### src/rtl/seek_command_generator_pkg.sv
// Shared constants for the 2310 access-protocol initiator: FSM encodings,
// cylinder limits, usec timing limits, bus polarities and the arm-position
// stepping helper.
package seek_command_generator_pkg;

  // Highest legal cylinder on the 2310.
  localparam logic [7:0]  MAX_CYL         = 8'd202;

  // Timing, in 1 usec ticks of clkenbl_1usec.
  localparam logic [15:0] SETUP_US        = 16'd2;
  localparam logic [15:0] GO_PULSE_US     = 16'd4;
  localparam logic [15:0] DROP_TIMEOUT_US = 16'd10000;
  localparam logic [15:0] RISE_TIMEOUT_US = 16'd30000;

  // Reverse steps allowed before a recalibrate gives up.
  localparam logic [6:0]  MAX_RECAL_STEPS = 7'd110;

  // Step sizes selected by BUS_10_20_L.
  localparam logic [8:0]  STEP_ONE_CYL    = 9'd1;
  localparam logic [8:0]  STEP_TWO_CYL    = 9'd2;

  // Bus polarities (all bus outputs are active low).
  localparam logic        GO_ASSERT       = 1'b0;
  localparam logic        GO_IDLE         = 1'b1;
  localparam logic        REV_FWD         = 1'b1;
  localparam logic        REV_REV         = 1'b0;
  localparam logic        STEP_TWO        = 1'b1;
  localparam logic        STEP_ONE        = 1'b0;

  // FSM state encodings.
  localparam logic [2:0]  ST_IDLE         = 3'd0;
  localparam logic [2:0]  ST_SETUP        = 3'd1;
  localparam logic [2:0]  ST_PULSE        = 3'd2;
  localparam logic [2:0]  ST_WAIT_DROP    = 3'd3;
  localparam logic [2:0]  ST_WAIT_RISE    = 3'd4;
  localparam logic [2:0]  ST_DONE         = 3'd5;
  localparam logic [2:0]  ST_ERROR        = 3'd6;

  // Arm position after one step, clamped to the 0..MAX_CYL range.
  function automatic logic [7:0] next_position(input logic [7:0] cur,
                                               input logic       fwd,
                                               input logic       two);
    logic [8:0] size;
    logic [8:0] sum;
    logic [7:0] result;
    size = two ? STEP_TWO_CYL : STEP_ONE_CYL;
    if (fwd) begin
      sum    = {1'b0, cur} + size;
      result = (sum > {1'b0, MAX_CYL}) ? MAX_CYL : sum[7:0];
    end else if ({1'b0, cur} < size) begin
      result = 8'd0;
    end else begin
      sum    = {1'b0, cur} - size;
      result = sum[7:0];
    end
    return result;
  endfunction

endpackage

### src/rtl/seek_command_generator_bus_input_sync.sv
// Three-flop synchronizer for an asynchronous drive status line, plus a
// one-clock change flag derived from the synchronized copy.
module seek_command_generator_bus_input_sync #(
  parameter logic RESET_VAL = 1'b1
) (
  input  logic clock,
  input  logic reset_l,
  input  logic async_in,
  output logic level,
  output logic changed
);

  logic [2:0] sync_ff;
  logic       prev;

  // Shift the raw line through three flops and remember the last synced value.
  always_ff @(posedge clock or negedge reset_l) begin
    if (!reset_l) begin
      sync_ff <= {3{RESET_VAL}};
      prev    <= RESET_VAL;
    end else begin
      sync_ff <= {sync_ff[1:0], async_in};
      prev    <= sync_ff[2];
    end
  end

  assign level   = sync_ff[2];
  assign changed = sync_ff[2] ^ prev;

endmodule

### src/rtl/seek_command_generator.sv
// Controller-side 2310 seek initiator. Breaks an absolute cylinder target
// into 1- and 2-cylinder ACC_GO steps, paces each step on the drive's
// ACCESS_RDY handshake, tracks the arm position and recalibrates to home.
//
// Handshake: a step is SETUP (REV/10_20 settle), PULSE (GO low),
// WAIT_DROP (ready must fall), WAIT_RISE (ready returns high = step done).
// Requests are single-clock strobes honoured only in IDLE.
module seek_command_generator
  import seek_command_generator_pkg::*;
(
  input  logic       clock,
  input  logic       reset_l,
  input  logic       clkenbl_1usec,
  input  logic       seek_request,
  input  logic       recal_request,
  input  logic [7:0] target_cylinder,
  input  logic       BUS_ACCESS_RDY_H,
  input  logic       BUS_HOME_L,
  output logic       BUS_ACC_GO_L,
  output logic       BUS_ACC_REV_L,
  output logic       BUS_10_20_L,
  output logic [7:0] current_cylinder,
  output logic       seek_busy,
  output logic       seek_done,
  output logic       seek_error
);

  logic [2:0]        state;
  logic [15:0]       timer;
  logic [7:0]        target_cyl;
  logic              recal_mode;
  logic [6:0]        step_count;
  logic              drop_seen;
  logic              home_seen;

  logic              ready_level;
  logic              ready_changed;
  logic              home_level;
  logic              home_changed;
  logic              ready_fall;
  logic              ready_rise;
  logic              home_fall;
  logic              home_now;

  logic signed [8:0] delta;
  logic              delta_big;
  logic              step_fwd;
  logic              step_two;
  logic [7:0]        stepped_pos;
  logic [7:0]        landed_pos;
  logic [6:0]        next_count;

  seek_command_generator_bus_input_sync #(.RESET_VAL(1'b1)) u_ready_sync (
    .clock    (clock),
    .reset_l  (reset_l),
    .async_in (BUS_ACCESS_RDY_H),
    .level    (ready_level),
    .changed  (ready_changed)
  );

  seek_command_generator_bus_input_sync #(.RESET_VAL(1'b1)) u_home_sync (
    .clock    (clock),
    .reset_l  (reset_l),
    .async_in (BUS_HOME_L),
    .level    (home_level),
    .changed  (home_changed)
  );

  assign ready_fall  = ready_changed & ~ready_level;
  assign ready_rise  = ready_changed &  ready_level;
  assign home_fall   = home_changed  & ~home_level;
  // A brief home pulse during the step still counts at step completion.
  assign home_now    = ~home_level | home_seen;

  assign delta       = $signed({1'b0, target_cyl}) - $signed({1'b0, current_cylinder});
  assign delta_big   = (delta >= 9'sd2) || (delta <= -9'sd2);

  assign step_fwd    = (BUS_ACC_REV_L == REV_FWD);
  assign step_two    = (BUS_10_20_L == STEP_TWO);
  assign stepped_pos = next_position(current_cylinder, step_fwd, step_two);
  assign landed_pos  = home_now ? 8'd0 : stepped_pos;
  assign next_count  = step_count + 7'd1;

  // Sequencer, usec timer and arm-position tracker.
  always_ff @(posedge clock or negedge reset_l) begin
    if (!reset_l) begin
      state            <= ST_IDLE;
      timer            <= '0;
      BUS_ACC_GO_L     <= GO_IDLE;
      BUS_ACC_REV_L    <= REV_FWD;
      BUS_10_20_L      <= STEP_TWO;
      current_cylinder <= '0;
      target_cyl       <= '0;
      seek_busy        <= 1'b0;
      seek_done        <= 1'b0;
      seek_error       <= 1'b0;
      recal_mode       <= 1'b0;
      step_count       <= '0;
      drop_seen        <= 1'b0;
      home_seen        <= 1'b0;
    end else begin
      // Free-running usec count; every state change below clears it.
      if (clkenbl_1usec && (timer != 16'hFFFF)) timer <= timer + 16'd1;
      seek_done <= 1'b0;

      case (state)
        ST_IDLE: begin
          timer <= '0;
          if (recal_request) begin
            seek_error <= 1'b0;
            recal_mode <= 1'b1;
            step_count <= '0;
            if (!home_level) begin
              current_cylinder <= '0;
              seek_busy        <= 1'b0;
              seek_done        <= 1'b1;
              state            <= ST_DONE;
            end else begin
              seek_busy <= 1'b1;
              state     <= ST_SETUP;
            end
          end else if (seek_request) begin
            if (target_cylinder > MAX_CYL) begin
              seek_error <= 1'b1;
            end else if (target_cylinder == current_cylinder) begin
              seek_error <= 1'b0;
              seek_done  <= 1'b1;
              state      <= ST_DONE;
            end else begin
              seek_error <= 1'b0;
              seek_busy  <= 1'b1;
              recal_mode <= 1'b0;
              target_cyl <= target_cylinder;
              state      <= ST_SETUP;
            end
          end
        end

        ST_SETUP: begin
          drop_seen <= 1'b0;
          home_seen <= 1'b0;
          if (recal_mode) begin
            BUS_ACC_REV_L <= REV_REV;
            BUS_10_20_L   <= STEP_TWO;
          end else begin
            BUS_ACC_REV_L <= (delta > 9'sd0) ? REV_FWD : REV_REV;
            BUS_10_20_L   <= delta_big ? STEP_TWO : STEP_ONE;
          end
          if (timer >= SETUP_US) begin
            BUS_ACC_GO_L <= GO_ASSERT;
            timer        <= '0;
            state        <= ST_PULSE;
          end
        end

        ST_PULSE: begin
          // The drive may drop ready while GO is still low; remember it.
          if (ready_fall) drop_seen <= 1'b1;
          if (home_fall)  home_seen <= 1'b1;
          if (timer >= GO_PULSE_US) begin
            BUS_ACC_GO_L <= GO_IDLE;
            timer        <= '0;
            state        <= ST_WAIT_DROP;
          end
        end

        ST_WAIT_DROP: begin
          if (home_fall) home_seen <= 1'b1;
          if (drop_seen || ready_fall) begin
            timer <= '0;
            state <= ST_WAIT_RISE;
          end else if (timer >= DROP_TIMEOUT_US) begin
            seek_error    <= 1'b1;
            seek_busy     <= 1'b0;
            BUS_ACC_GO_L  <= GO_IDLE;
            BUS_ACC_REV_L <= REV_FWD;
            BUS_10_20_L   <= STEP_TWO;
            timer         <= '0;
            state         <= ST_ERROR;
          end
        end

        ST_WAIT_RISE: begin
          if (home_fall) home_seen <= 1'b1;
          if (ready_rise) begin
            current_cylinder <= landed_pos;
            step_count       <= next_count;
            timer            <= '0;
            if (recal_mode ? home_now : (landed_pos == target_cyl)) begin
              seek_busy     <= 1'b0;
              seek_done     <= 1'b1;
              BUS_ACC_REV_L <= REV_FWD;
              BUS_10_20_L   <= STEP_TWO;
              state         <= ST_DONE;
            end else if (recal_mode && (next_count == MAX_RECAL_STEPS)) begin
              seek_error    <= 1'b1;
              seek_busy     <= 1'b0;
              BUS_ACC_REV_L <= REV_FWD;
              BUS_10_20_L   <= STEP_TWO;
              state         <= ST_ERROR;
            end else begin
              state <= ST_SETUP;
            end
          end else if (timer >= RISE_TIMEOUT_US) begin
            seek_error    <= 1'b1;
            seek_busy     <= 1'b0;
            BUS_ACC_GO_L  <= GO_IDLE;
            BUS_ACC_REV_L <= REV_FWD;
            BUS_10_20_L   <= STEP_TWO;
            timer         <= '0;
            state         <= ST_ERROR;
          end
        end

        ST_DONE: begin
          timer <= '0;
          state <= ST_IDLE;
        end

        ST_ERROR: begin
          BUS_ACC_GO_L <= GO_IDLE;
          timer        <= '0;
          state        <= ST_IDLE;
        end

        default: begin
          BUS_ACC_GO_L <= GO_IDLE;
          seek_busy    <= 1'b0;
          timer        <= '0;
          state        <= ST_IDLE;
        end
      endcase
    end
  end

endmodule

### config.mk
export PLATFORM = asap7
export DESIGN_NAME = seek_command_generator
export DESIGN_NICKNAME = d
export VERILOG_FILES = /design/src/rtl/seek_command_generator_pkg.sv /design/src/rtl/seek_command_generator_bus_input_sync.sv /design/src/rtl/seek_command_generator.sv
export SDC_FILE = /design/constraint.sdc
export NUM_CORES = 1
export LEC_CHECK = 0
export BUFFER_PORTS_ARGS = -buffer_cell BUFx4_ASAP7_75t_R
export CAP_MARGIN = 20
export CORE_MARGIN = 1
export CORE_UTILIZATION = 49
export CORNER = BC
export CTS_CLUSTER_DIAMETER = 30
export DETAILED_ROUTE_END_ITERATION = 7
export PLACE_DENSITY = 0.79
export REMOVE_ABC_BUFFERS = 1
export SETUP_SLACK_MARGIN = 40.0
export SYNTH_ARGS = -nofsm -noshare
export SYNTH_HDL_FRONTEND = slang
export SYNTH_HIERARCHICAL = 1
export SYNTH_MINIMUM_KEEP_SIZE = 0
export SYNTH_SLANG_ARGS = --single-unit
### constraint.sdc
# times in ps, capacitances in fF
create_clock -name clock -period 472 [get_ports clock]
set_clock_uncertainty 15 [all_clocks]
set_input_delay 141.6 -clock clock [delete_from_list [all_inputs] [get_ports clock]]
set_output_delay 141.6 -clock clock [all_outputs]
set_load 1 [all_outputs]
==> impl_metrics.env, run 1 <==
export IMPL_required_ps=500
export IMPL_worstHoldPathType="flop to flop"
export IMPL_critPathMaxStageDelay_ps=46
export IMPL_setup_viol=0
export IMPL_wl_mm=1.25
export IMPL_globalplace_congestion=0.571
export IMPL_cts_buffers=9
export IMPL_status="finished, final reports clean"
export IMPL_worstPathCellList="INVx2 > AND2x2 > FAx1 > INVx1 > FAx1 > INVx1 > FAx1 > INVx1 > FAx1 > INVx1 > FAx1 > FAx1 > INVx1 > OR4x1 > OR4x1 > OA211x2 > OR4x1 > INVx1 > AOI21x1"
export IMPL_cap_violations=0
export IMPL_grt_overflow=0
export IMPL_critPathSlowestCell="DFFASRHQNx1"
export IMPL_drive_gt1_frac=0.261
export IMPL_cp_start_kind="flop"
export IMPL_regArea_um2=22.0
export IMPL_slew_headroom=0.598
export IMPL_cp_max_fo=6
export IMPL_drcViolationCount=0
export IMPL_max_slew_worst_pin_slew_ps=128
export IMPL_p_leak_nw=36.7
export IMPL_worstSkewPairLatency_ps=47
export IMPL_synth_top_area_frac=0.360
export IMPL_grt_pass1_vias=4184
export IMPL_cp_num_buf_inv=7
export IMPL_period_minus_slack_ps=414
export IMPL_grt_max_degree=59
export IMPL_cts_root_buf="BUFx4"
export IMPL_synth_avg_cell_area_um2=0.135
export IMPL_gr_usage_all_layers=0.0890
export IMPL_power_per_cell_area_nw_per_um2=12600
export IMPL_cp_arrival_ps=442
export IMPL_portBuffers=28
export IMPL_clock_sinks=58
export IMPL_grt_pass1_wl_mm=2.03
export IMPL_fin_setup_tns_ps=0
export IMPL_fill_cells=633
export IMPL_pin_count=29
export IMPL_multi_input_area_um2=34.9
export IMPL_maxSlewViolCount=0
export IMPL_synth_area_leaders="DFFASRHQNx1 36%, AO21x1 6.3%, XOR2x2 4.2%, NAND2x1 4.2%, INVx1 3.5%"
export IMPL_peakVddDrop_mv=4.91
export IMPL_synth_async_reset_ratio=1.00
export IMPL_nets=553
export IMPL_die_w_um=13.2
export IMPL_path_clk_slew_ps=16
export IMPL_drtIter0Drc=133
export IMPL_start_util=0.496
export IMPL_fp_coreArea_um2=123
export IMPL_yosys_cell_types_count=40
export IMPL_synth_seq_cells=58
export IMPL_crit_type="flop to flop"
export IMPL_clk_path_buf_depth=2
export IMPL_ys_flop_type="DFFASRHQNx1"
export IMPL_fin_hold_ws_ps=15.4
export IMPL_cts_tree="built"
export IMPL_finalNonFillerCells=618
export IMPL_dr_pass1_iters=5
export IMPL_hpwlAfterDp_um=930
export IMPL_ant_nets=0
export IMPL_end_kind="flop"
export IMPL_rsz0062_at_grt="no"
export IMPL_path_delay_family="adder cells"
export IMPL_hold_violations=0
export IMPL_via_per_inst=7.42
export IMPL_place_inst=601
export IMPL_diodes=0
export IMPL_fin_crit_sh=0.877
export IMPL_fmax_mhz=2420
export IMPL_rows=41
export IMPL_fin_util=0.563
export IMPL_syn_to_final_growth_pct=13.5
export IMPL_ctsHtreeMaxLevel=3
export IMPL_dieHeight_um=13.2
export IMPL_seq_area_frac_synth=0.360
export IMPL_num_vias=4588
export IMPL_synth_area_um2=61.0
export IMPL_ys_warn_count=34
export IMPL_die_area_um2=173
export IMPL_wl_per_cell_um=2.02
export IMPL_synth_top_area_cell="DFFASRHQNx1"
export IMPL_syn_inst=452
==> path summary, 6_finish.rpt <==
path | cells after the start | slack [ps] | from | to
worst max-delay path | 19 | 58 | current_cylinder[0] | BUS_ACC_REV_L
worst min-delay path | 1 | 15 | u_home_sync/sync_ff[0] | u_home_sync/sync_ff[1]
worst max register to register | 19 | 58 | current_cylinder[0] | BUS_ACC_REV_L
worst min register to register | 1 | 15 | u_home_sync/sync_ff[0] | u_home_sync/sync_ff[1]
max in group asynchronous | 1 | 281 | reset_l | u_ready_sync/sync_ff[2]
min in group asynchronous | 1 | 96 | reset_l | step_count[2]
==> report_power, final <==
part	switching, mW	internal [mW]	leakage [nW]
Clock	0.0729	0.0827	1.41
Combinational	0.238	0.217	29.0
Sequential	0.0648	0.196	6.32
==> state kept, by name, indices dropped and copies added, names as in the netlist, 3 cells and up <==
signal / flops
current_cylinder: 8
state: 3
step_count: 7
target_cyl: 8
timer: 15
u_home_sync/sync_ff: 3
u_ready_sync/sync_ff: 3
==> what timing repair did <==
item                       4_1_cts  5_1_grt
hold endpoints to repair         0        0
setup buffers                    0        1
hold buffers                     0        0
resized for setup                0        0
setup endpoints to repair        0        1
==> final cells by class <==
| cell class | count | share of cell area |
|---|---|---|
| sequential | 58 | 0.317 |
| tap | 82 | 0.0345 |
| tie | 58 | 0.0366 |
| inverter | 51 | 0.0326 |
| multi-input combinational | 319 | 0.504 |
| timing repair buffer | 34 | 0.0488 |
| clock inverter | 3 | 0.00358 |
| clock buffer | 13 | 0.0221 |
==> routing by layer <==
layer / part of all wire / up-vias / GRT usage / wire length, um
M7: 0 / - / 0 / 0
M6: 0.0016 / 0 / 0 / 2
M5: 0.026 / 2 / 0.0259 / 33
M4: 0.12 / 42 / 0.0216 / 144
M3: 0.51 / 350 / 0.180 / 643
M2: 0.34 / 2520 / 0.208 / 426
M1: - / 1674 / - / -
==> cell usage in the layout, fill, tap and decap left out, drive strengths merged, types with 20 or more instances in the layout <==
| cell type | count |
|---|---|
| NOR2 | 24 |
| BUF | 47 |
| NAND2 | 29 |
| TIEHI | 58 |
| AO21 | 44 |
| AND3 | 20 |
| OR3 | 23 |
| AND2 | 24 |
| DFFASRHQN | 58 |
| INV | 54 |
==> synth_stat cells (2+ instances only) <==
master / n
XOR2x1: 2
BUFx2: 17
OR4x1: 12
AND3x1: 20
NOR2x1: 24
XNOR2x2: 3
AO32x1: 10
AO211x2: 2
AND2x2: 24
AOI21x1: 11
TIEHIx1: 3
INVx2: 2
FAx1: 7
XOR2x2: 16
OR3x1: 22
OA211x2: 11
OAI21x1: 9
AO21x1: 44
DFFASRHQNx1: 58
BUFx3: 2
OAI22x1: 3
INVx1: 49
NOR3x1: 4
OR2x2: 14
AOI211x1: 4
NAND3x1: 3
OA21x2: 9
NAND2x1: 29
OA31x2: 4
OR5x1: 4
AND5x1: 8
AND4x1: 9
BUFx6f: 2
AO221x1: 5
==> cell families after synthesis <==
family | Yosys count | share of synthesized area
xor gates and xnor gates | 21 | 0.0557
adders and majority gates | 7 | 0.0234
AOI/OAI and AO/OA | 117 | 0.225
buffers and inverters | 72 | 0.0650
and+or+nand+nor | 174 | 0.269
DFF | 58 | 0.360
other | 3 | 0.00215
==> per-stage QoR <==
| stage | power, mW | worst slack [ps] | instance area, um2 |
|---|---|---|---|
| after floorplan | 0.630 | 33.4 | 61.7 |
| after global placement | 0.704 | 65.2 | 67.4 |
| after detailed placement | 0.711 | 58.2 | 67.4 |
| after CTS | 0.866 | 54.4 | 69.2 |
| after global routing | 0.899 | 44.4 | 69.3 |
| final | 0.871 | 58.1 | 69.3 |
Power figures use the tool's default switching activity.
==> run 2: changes to the inputs <==
Settings changed: MAX_ROUTING_LAYER from default to M5, REMOVE_ABC_BUFFERS 1 to default.
==> run 2 against run 1 <==
  * Power is 1.0% lower
  * Clock power about the same
  * Non-clock buffer count shrank 2
  * Sequential power increased by 3%
  * Final area fell by 0.25%
  * Utilization decreased by 0.14 points
==> impl_metrics.env, run 2 (same netlist as run 1, synthesis figures left out) <==
export IMPL_status="finished, final reports clean"
export IMPL_fill_cells=627
export IMPL_largest_reg_flops=15
export IMPL_r2r_slack_ps=52
export IMPL_peakVddDrop_mv=3.56
export IMPL_fmax_mhz=2380
export IMPL_ctsHtreeMaxLevel=3
export IMPL_dpl_instance_area_um2=67.3
export IMPL_period_minus_slack_ps=420
export IMPL_dieHeight_um=13.2
export IMPL_rsz0062_at_grt="no"
export IMPL_worstHoldPathType="flop to flop"
export IMPL_nets=551
export IMPL_cts_buffers=9
export IMPL_m2_length_um=441
export IMPL_globalplace_congestion=0.673
export IMPL_cts_root_buf="BUFx4"
export IMPL_p_sw_mw=0.363
export IMPL_setup_viol=0
export IMPL_worstHoldEndpoint="u_ready_sync/sync_ff[2]"
export IMPL_hold_start="u_ready_sync/sync_ff[1]"
export IMPL_path_delay_family="adder cells"
export IMPL_ant_nets=0
export IMPL_cellInternalPower_mw=0.500
export IMPL_die_area_um2=173
export IMPL_route_m4_wl_um=131
export IMPL_worstSkewPairLatency_ps=45
export IMPL_via_per_inst=7.41
export IMPL_grt_max_degree=59
export IMPL_hold_violations=0
export IMPL_pwr_share_seq=0.313
export IMPL_ctsHoldBuffers=0
export IMPL_required_ps=495
export IMPL_num_vias=4558
export IMPL_combinationalPowerShare=0.508
export IMPL_swShare=0.421
export IMPL_syn_to_final_growth_pct=13.2
export IMPL_wl_per_cell_um=1.99
export IMPL_cp_start_kind="flop"
export IMPL_mostFrequentLayoutCells="58 x DFFASRHQNx1, 58 x TIEHIx1, 49 x INVx1"
export IMPL_cp_num_buf_inv=6
export IMPL_drive_gt1_frac=0.257
export IMPL_pwr_share_clk=0.179
export IMPL_drcViolationCount=0
export IMPL_design_area_um2=69.1
export IMPL_dr_wl_m3_um=613
export IMPL_crit_type="flop to flop"
export IMPL_clock_sinks=58
export IMPL_gr_usage_all_layers=0.113
export IMPL_die_w_um=13.2
export IMPL_drtIter0Drc=116
export IMPL_largest_register="timer"
export IMPL_rows=41
export IMPL_wl_mm=1.22
export IMPL_portBuffers=28
export IMPL_diodes=0
export IMPL_critPathSlowestCell="DFFASRHQNx1"
export IMPL_r2r_end="BUS_ACC_REV_L"
export IMPL_hpwlAfterDp_um=907
export IMPL_cp_arrival_ps=443
export IMPL_cp_max_fo=5
export IMPL_path_clk_slew_ps=15
export IMPL_max_slew_worst_pin_slew_ps=129
export IMPL_cap_violations=0
export IMPL_end_kind="flop"
export IMPL_power_per_cell_area_nw_per_um2=12500
export IMPL_fin_crit_sh=0.890
export IMPL_postCtsSetupRepairBufs=0
export IMPL_reg2reg_from="target_cyl[0]"
export IMPL_pin_count=29
export IMPL_grt_overflow=0
export IMPL_p_leak_nw=36.6
export IMPL_worstPathCellList="AND2x2 > FAx1 > INVx1 > FAx1 > INVx1 > FAx1 > INVx1 > FAx1 > INVx1 > FAx1 > FAx1 > INVx1 > OR4x1 > OR4x1 > OA211x2 > OR4x1 > INVx1 > AOI21x1"
export IMPL_fin_setup_tns_ps=0
export IMPL_grt_pass1_wl_mm=1.99
export IMPL_clk_path_buf_depth=2
export IMPL_fin_util=0.561
export IMPL_reg_top3="timer x15, current_cylinder x8, target_cyl x8"
export IMPL_fp_coreArea_um2=123
export IMPL_rr_worst_depth=18
export IMPL_cts_tree="built"
export IMPL_cts_resized=0
export IMPL_maxSlewViolCount=0
export IMPL_start_util=0.496
export IMPL_grt_pass1_vias=4099
export IMPL_slew_headroom=0.595
export IMPL_dr_pass1_iters=4
export IMPL_holdPathStages=1
export IMPL_critPathMaxStageDelay_ps=57
[run 2: worst register-to-register path: cells and delay by family (launching register included)]
| family | cells | stage delay [ps] |
|---|---|---|
| AND/OR/NAND/NOR | 4 | 108 |
| buffers and inverters | 6 | 73 |
| AO/OA/AOI/OAI | 2 | 30 |
| flip-flops | 1 | 57 |
| adder cells (fa/ha/maj) | 6 | 131 |
[run 2: worst max-delay path by stage]
stage,start,endpoint,slack (ps),cells past startpoint
4_1_cts,target_cyl[0],BUS_ACC_REV_L,52,18
3_5_place_dp,target_cyl[0],BUS_ACC_REV_L,56,18
5_1_grt,target_cyl[0],BUS_ACC_REV_L,40,18
3_3_place_gp,target_cyl[0],BUS_ACC_REV_L,63,18
6_report,target_cyl[0],BUS_ACC_REV_L,52,18
2_1_floorplan,current_cylinder[0],BUS_ACC_REV_L,68,19
[run 2: stage by stage]
stage	power, mW	hold WS (ps)	setup slack (ps)	instances
final	0.862	14.4	51.7	615
after CTS	0.860	15.2	52.5	615
after global routing	0.891	17.4	40.4	615
after global placement	0.703	16.1	62.6	600
after detailed placement	0.706	16.6	55.5	600
after floorplan	0.652	15.8	68.0	507
[run 2: layout make-up]
type                            instances  area (um2)  share of cell area
Sequential cell                        58        22.0               0.318
Inverter                               51        2.26              0.0327
Tap cell                               82        2.39              0.0346
Clock inverter                          1      0.0729             0.00105
Clock buffer                           14        1.71              0.0247
Multi-Input combinational cell        319        34.9               0.506
Tie cell                               58        2.54              0.0367
Timing Repair Buffer                   32        3.21              0.0464
[run 2: metal layers]
metal	share of wire	global-route usage	vias to the layer above
M1	-	-	1671
M2	0.36	0.207	2513
M3	0.50	0.174	331
M4	0.11	0.0164	43
M5	0.029	0.0278	0
M6	0	-	0
M7	0	-	-
[run 2: power by group through the flow]
| stage | logic (mW) | registers (mW) | clock network (mW) |
|---|---|---|---|
| 3_5_place_dp | 0.433 | 0.273 | 0 |
| 5_1_grt | 0.455 | 0.274 | 0.161 |
| 6_report | 0.438 | 0.270 | 0.154 |
| 4_1_cts | 0.435 | 0.269 | 0.156 |
| 3_3_place_gp | 0.430 | 0.272 | 0 |
| 2_1_floorplan | 0.412 | 0.240 | 0 |
==> run 3: changes to the inputs <==
Settings changed: CELL_PAD_IN_SITES_DETAIL_PLACEMENT from default to 1, CELL_PAD_IN_SITES_GLOBAL_PLACEMENT from default to 2, CORE_UTILIZATION 49 to 42, PLACE_DENSITY 0.79 to 0.93.
==> run 3 against run 2 <==
  * Clock-buffer cell count is 2 lower
  * Combinational power is 3% higher
  * Wire length is 13% higher
  * Critical endpoint unchanged
  * Power hardly changed
  * Die area is 14% higher
  * Utilization is 7.2 points lower
==> impl_metrics.env, run 3 (same netlist as run 1, synthesis figures left out) <==
export IMPL_drtIter0Drc=117
export IMPL_peakVddDrop_mv=2.85
export IMPL_largest_reg_flops=15
export IMPL_cap_violations=0
export IMPL_num_vias=4632
export IMPL_cts_tree="built"
export IMPL_power_per_cell_area_nw_per_um2=12400
export IMPL_fin_crit_sh=0.887
export IMPL_setup_viol=0
export IMPL_cts_buffers=9
export IMPL_critPathSlowestCell="FAx1"
export IMPL_route_m4_wl_um=119
export IMPL_cp_num_buf_inv=6
export IMPL_pin_count=29
export IMPL_die_w_um=14.1
export IMPL_reg_top3="timer x15, current_cylinder x8, target_cyl x8"
export IMPL_clk_path_buf_depth=2
export IMPL_worstHoldEndpoint="u_home_sync/sync_ff[2]"
export IMPL_maxSlewViolCount=0
export IMPL_reg2reg_from="current_cylinder[0]"
export IMPL_path_clk_slew_ps=15
export IMPL_dr_wl_m3_um=709
export IMPL_slew_headroom=0.592
export IMPL_place_inst=606
export IMPL_wl_mm=1.38
export IMPL_r2r_end="BUS_ACC_REV_L"
export IMPL_rr_worst_depth=18
export IMPL_cp_max_fo=4
export IMPL_dieHeight_um=14.1
export IMPL_syn_to_final_growth_pct=14.2
export IMPL_hold_violations=0
export IMPL_grt_pass1_vias=4287
export IMPL_drive_gt1_frac=0.267
export IMPL_gr_usage_all_layers=0.115
export IMPL_worstPathCellList="INVx2 > AND2x4 > FAx1 > INVx1 > FAx1 > INVx1 > FAx1 > INVx1 > FAx1 > INVx1 > FAx1 > FAx1 > FAx1 > OR4x1 > OA211x2 > OR4x1 > INVx1 > AOI21x1"
export IMPL_drcViolationCount=0
export IMPL_fmax_mhz=2390
export IMPL_fp_coreArea_um2=142
export IMPL_fill_cells=965
export IMPL_largest_register="timer"
export IMPL_rsz0062_at_grt="yes"
export IMPL_max_slew_worst_pin_slew_ps=130
export IMPL_start_util=0.429
export IMPL_ctsHoldBuffers=0
export IMPL_rows=44
export IMPL_cp_start_kind="flop"
export IMPL_nets=557
export IMPL_critPathMaxStageDelay_ps=48
export IMPL_crit_type="flop to flop"
export IMPL_dr_pass1_iters=4
export IMPL_ctsHtreeMaxLevel=3
export IMPL_p_leak_nw=37.0
export IMPL_ant_nets=0
export IMPL_cts_root_buf="BUFx4"
export IMPL_regArea_um2=22.0
export IMPL_wl_per_cell_um=2.20
export IMPL_diodes=0
export IMPL_fin_setup_tns_ps=0
export IMPL_worstSetupStartpoint="current_cylinder[0]"
export IMPL_grt_pass1_wl_mm=2.18
export IMPL_cpMostUsedCell="FAx1"
export IMPL_r2r_slack_ps=53
export IMPL_clock_sinks=58
export IMPL_portBuffers=28
export IMPL_required_ps=497
export IMPL_hold_start="u_home_sync/sync_ff[1]"
export IMPL_m2_length_um=518
export IMPL_via_per_inst=7.38
export IMPL_mostFrequentLayoutCells="58 x DFFASRHQNx1, 58 x TIEHIx1, 49 x INVx1"
export IMPL_multi_input_area_um2=35.0
export IMPL_status="finished, final reports clean"
export IMPL_cp_arrival_ps=444
export IMPL_period_minus_slack_ps=419
export IMPL_hpwlAfterDp_mm=1.04
export IMPL_end_kind="flop"
export IMPL_worstSkewPairLatency_ps=46
export IMPL_grt_overflow=0
export IMPL_die_area_um2=198
export IMPL_worstHoldPathType="flop to flop"
export IMPL_finalNonFillerCells=628
export IMPL_path_delay_family="adder cells"
export IMPL_globalplace_congestion=0.672
export IMPL_holdPathStages=1
export IMPL_grt_max_degree=59
export IMPL_fin_hold_ws_ps=16.9
run 3: cell types whose count changed in the layout (fill, tap and decap cells not counted):
cell,before,now
INVx4,0,1
BUFx12,2,1
AND2x4,0,1
BUFx3,4,10
INVx3,1,4
AND2x2,24,23
INVx2,2,1
BUFx8,1,0
run 3: final cells by class:
type                    count  share of cell area
clock buffers              12              0.0186
clock inverters             4             0.00439
inverters                  51              0.0326
multi-input cells         319               0.502
flip-flops and latches     58               0.315
well taps                  88              0.0368
tie cells                  58              0.0364
repair buffers             38              0.0535
run 3: worst register-to-register path, delay by kind of cell, from the launching register on:
| family | cells | stage delay, ps |
|---|---|---|
| adder cells (fa/ha/maj) | 7 | 173 |
| AND/OR/NAND/NOR | 3 | 73 |
| flip-flops | 1 | 46 |
| buffers and inverters | 6 | 76 |
| AO/OA/AOI/OAI | 2 | 31 |
run 3: layer usage:
| layer | GRT usage | part of all wire | vias up |
|---|---|---|---|
| M7 | - | 0 | - |
| M1 | - | - | 1683 |
| M2 | 0.209 | 0.38 | 2650 |
| M5 | 0.0256 | 0.024 | 0 |
| M6 | - | 0 | 0 |
| M4 | 0.0144 | 0.086 | 40 |
| M3 | 0.180 | 0.51 | 259 |
run 3: how the worst max path moves through the flow:
stage	slack, ps	to	cells after the start
after global placement	62	BUS_ACC_REV_L	18
after CTS	46	BUS_ACC_REV_L	18
after detailed placement	52	BUS_ACC_REV_L	18
after floorplan	68	BUS_ACC_REV_L	19
after global routing	39	BUS_ACC_REV_L	18
final	53	BUS_ACC_REV_L	18
run 3: what timing repair did:
action / CTS / global route
gates resized for setup: 0 / 2
setup endpoints to repair: 0 / 2
setup buffers: 0 / 6
run 3: through the flow:
stage / area, um2 / setup WS (ps) / total power [mW] / util
3_5_place_dp: 67.5 / 51.8 / 0.716 / 0.474
4_1_cts: 69.1 / 46.4 / 0.857 / 0.485
6_report: 69.7 / 53.3 / 0.863 / 0.489
2_1_floorplan: 63.4 / 68.0 / 0.652 / -
3_3_place_gp: 67.5 / 61.6 / 0.708 / 0.474
5_1_grt: 69.7 / 38.6 / 0.894 / 0.489
run 3: power by group:
group,internal [mW],switching [mW],total [mW]
logic,0.219,0.232,0.451
registers,0.196,0.0747,0.271
clock network,0.0693,0.0714,0.141
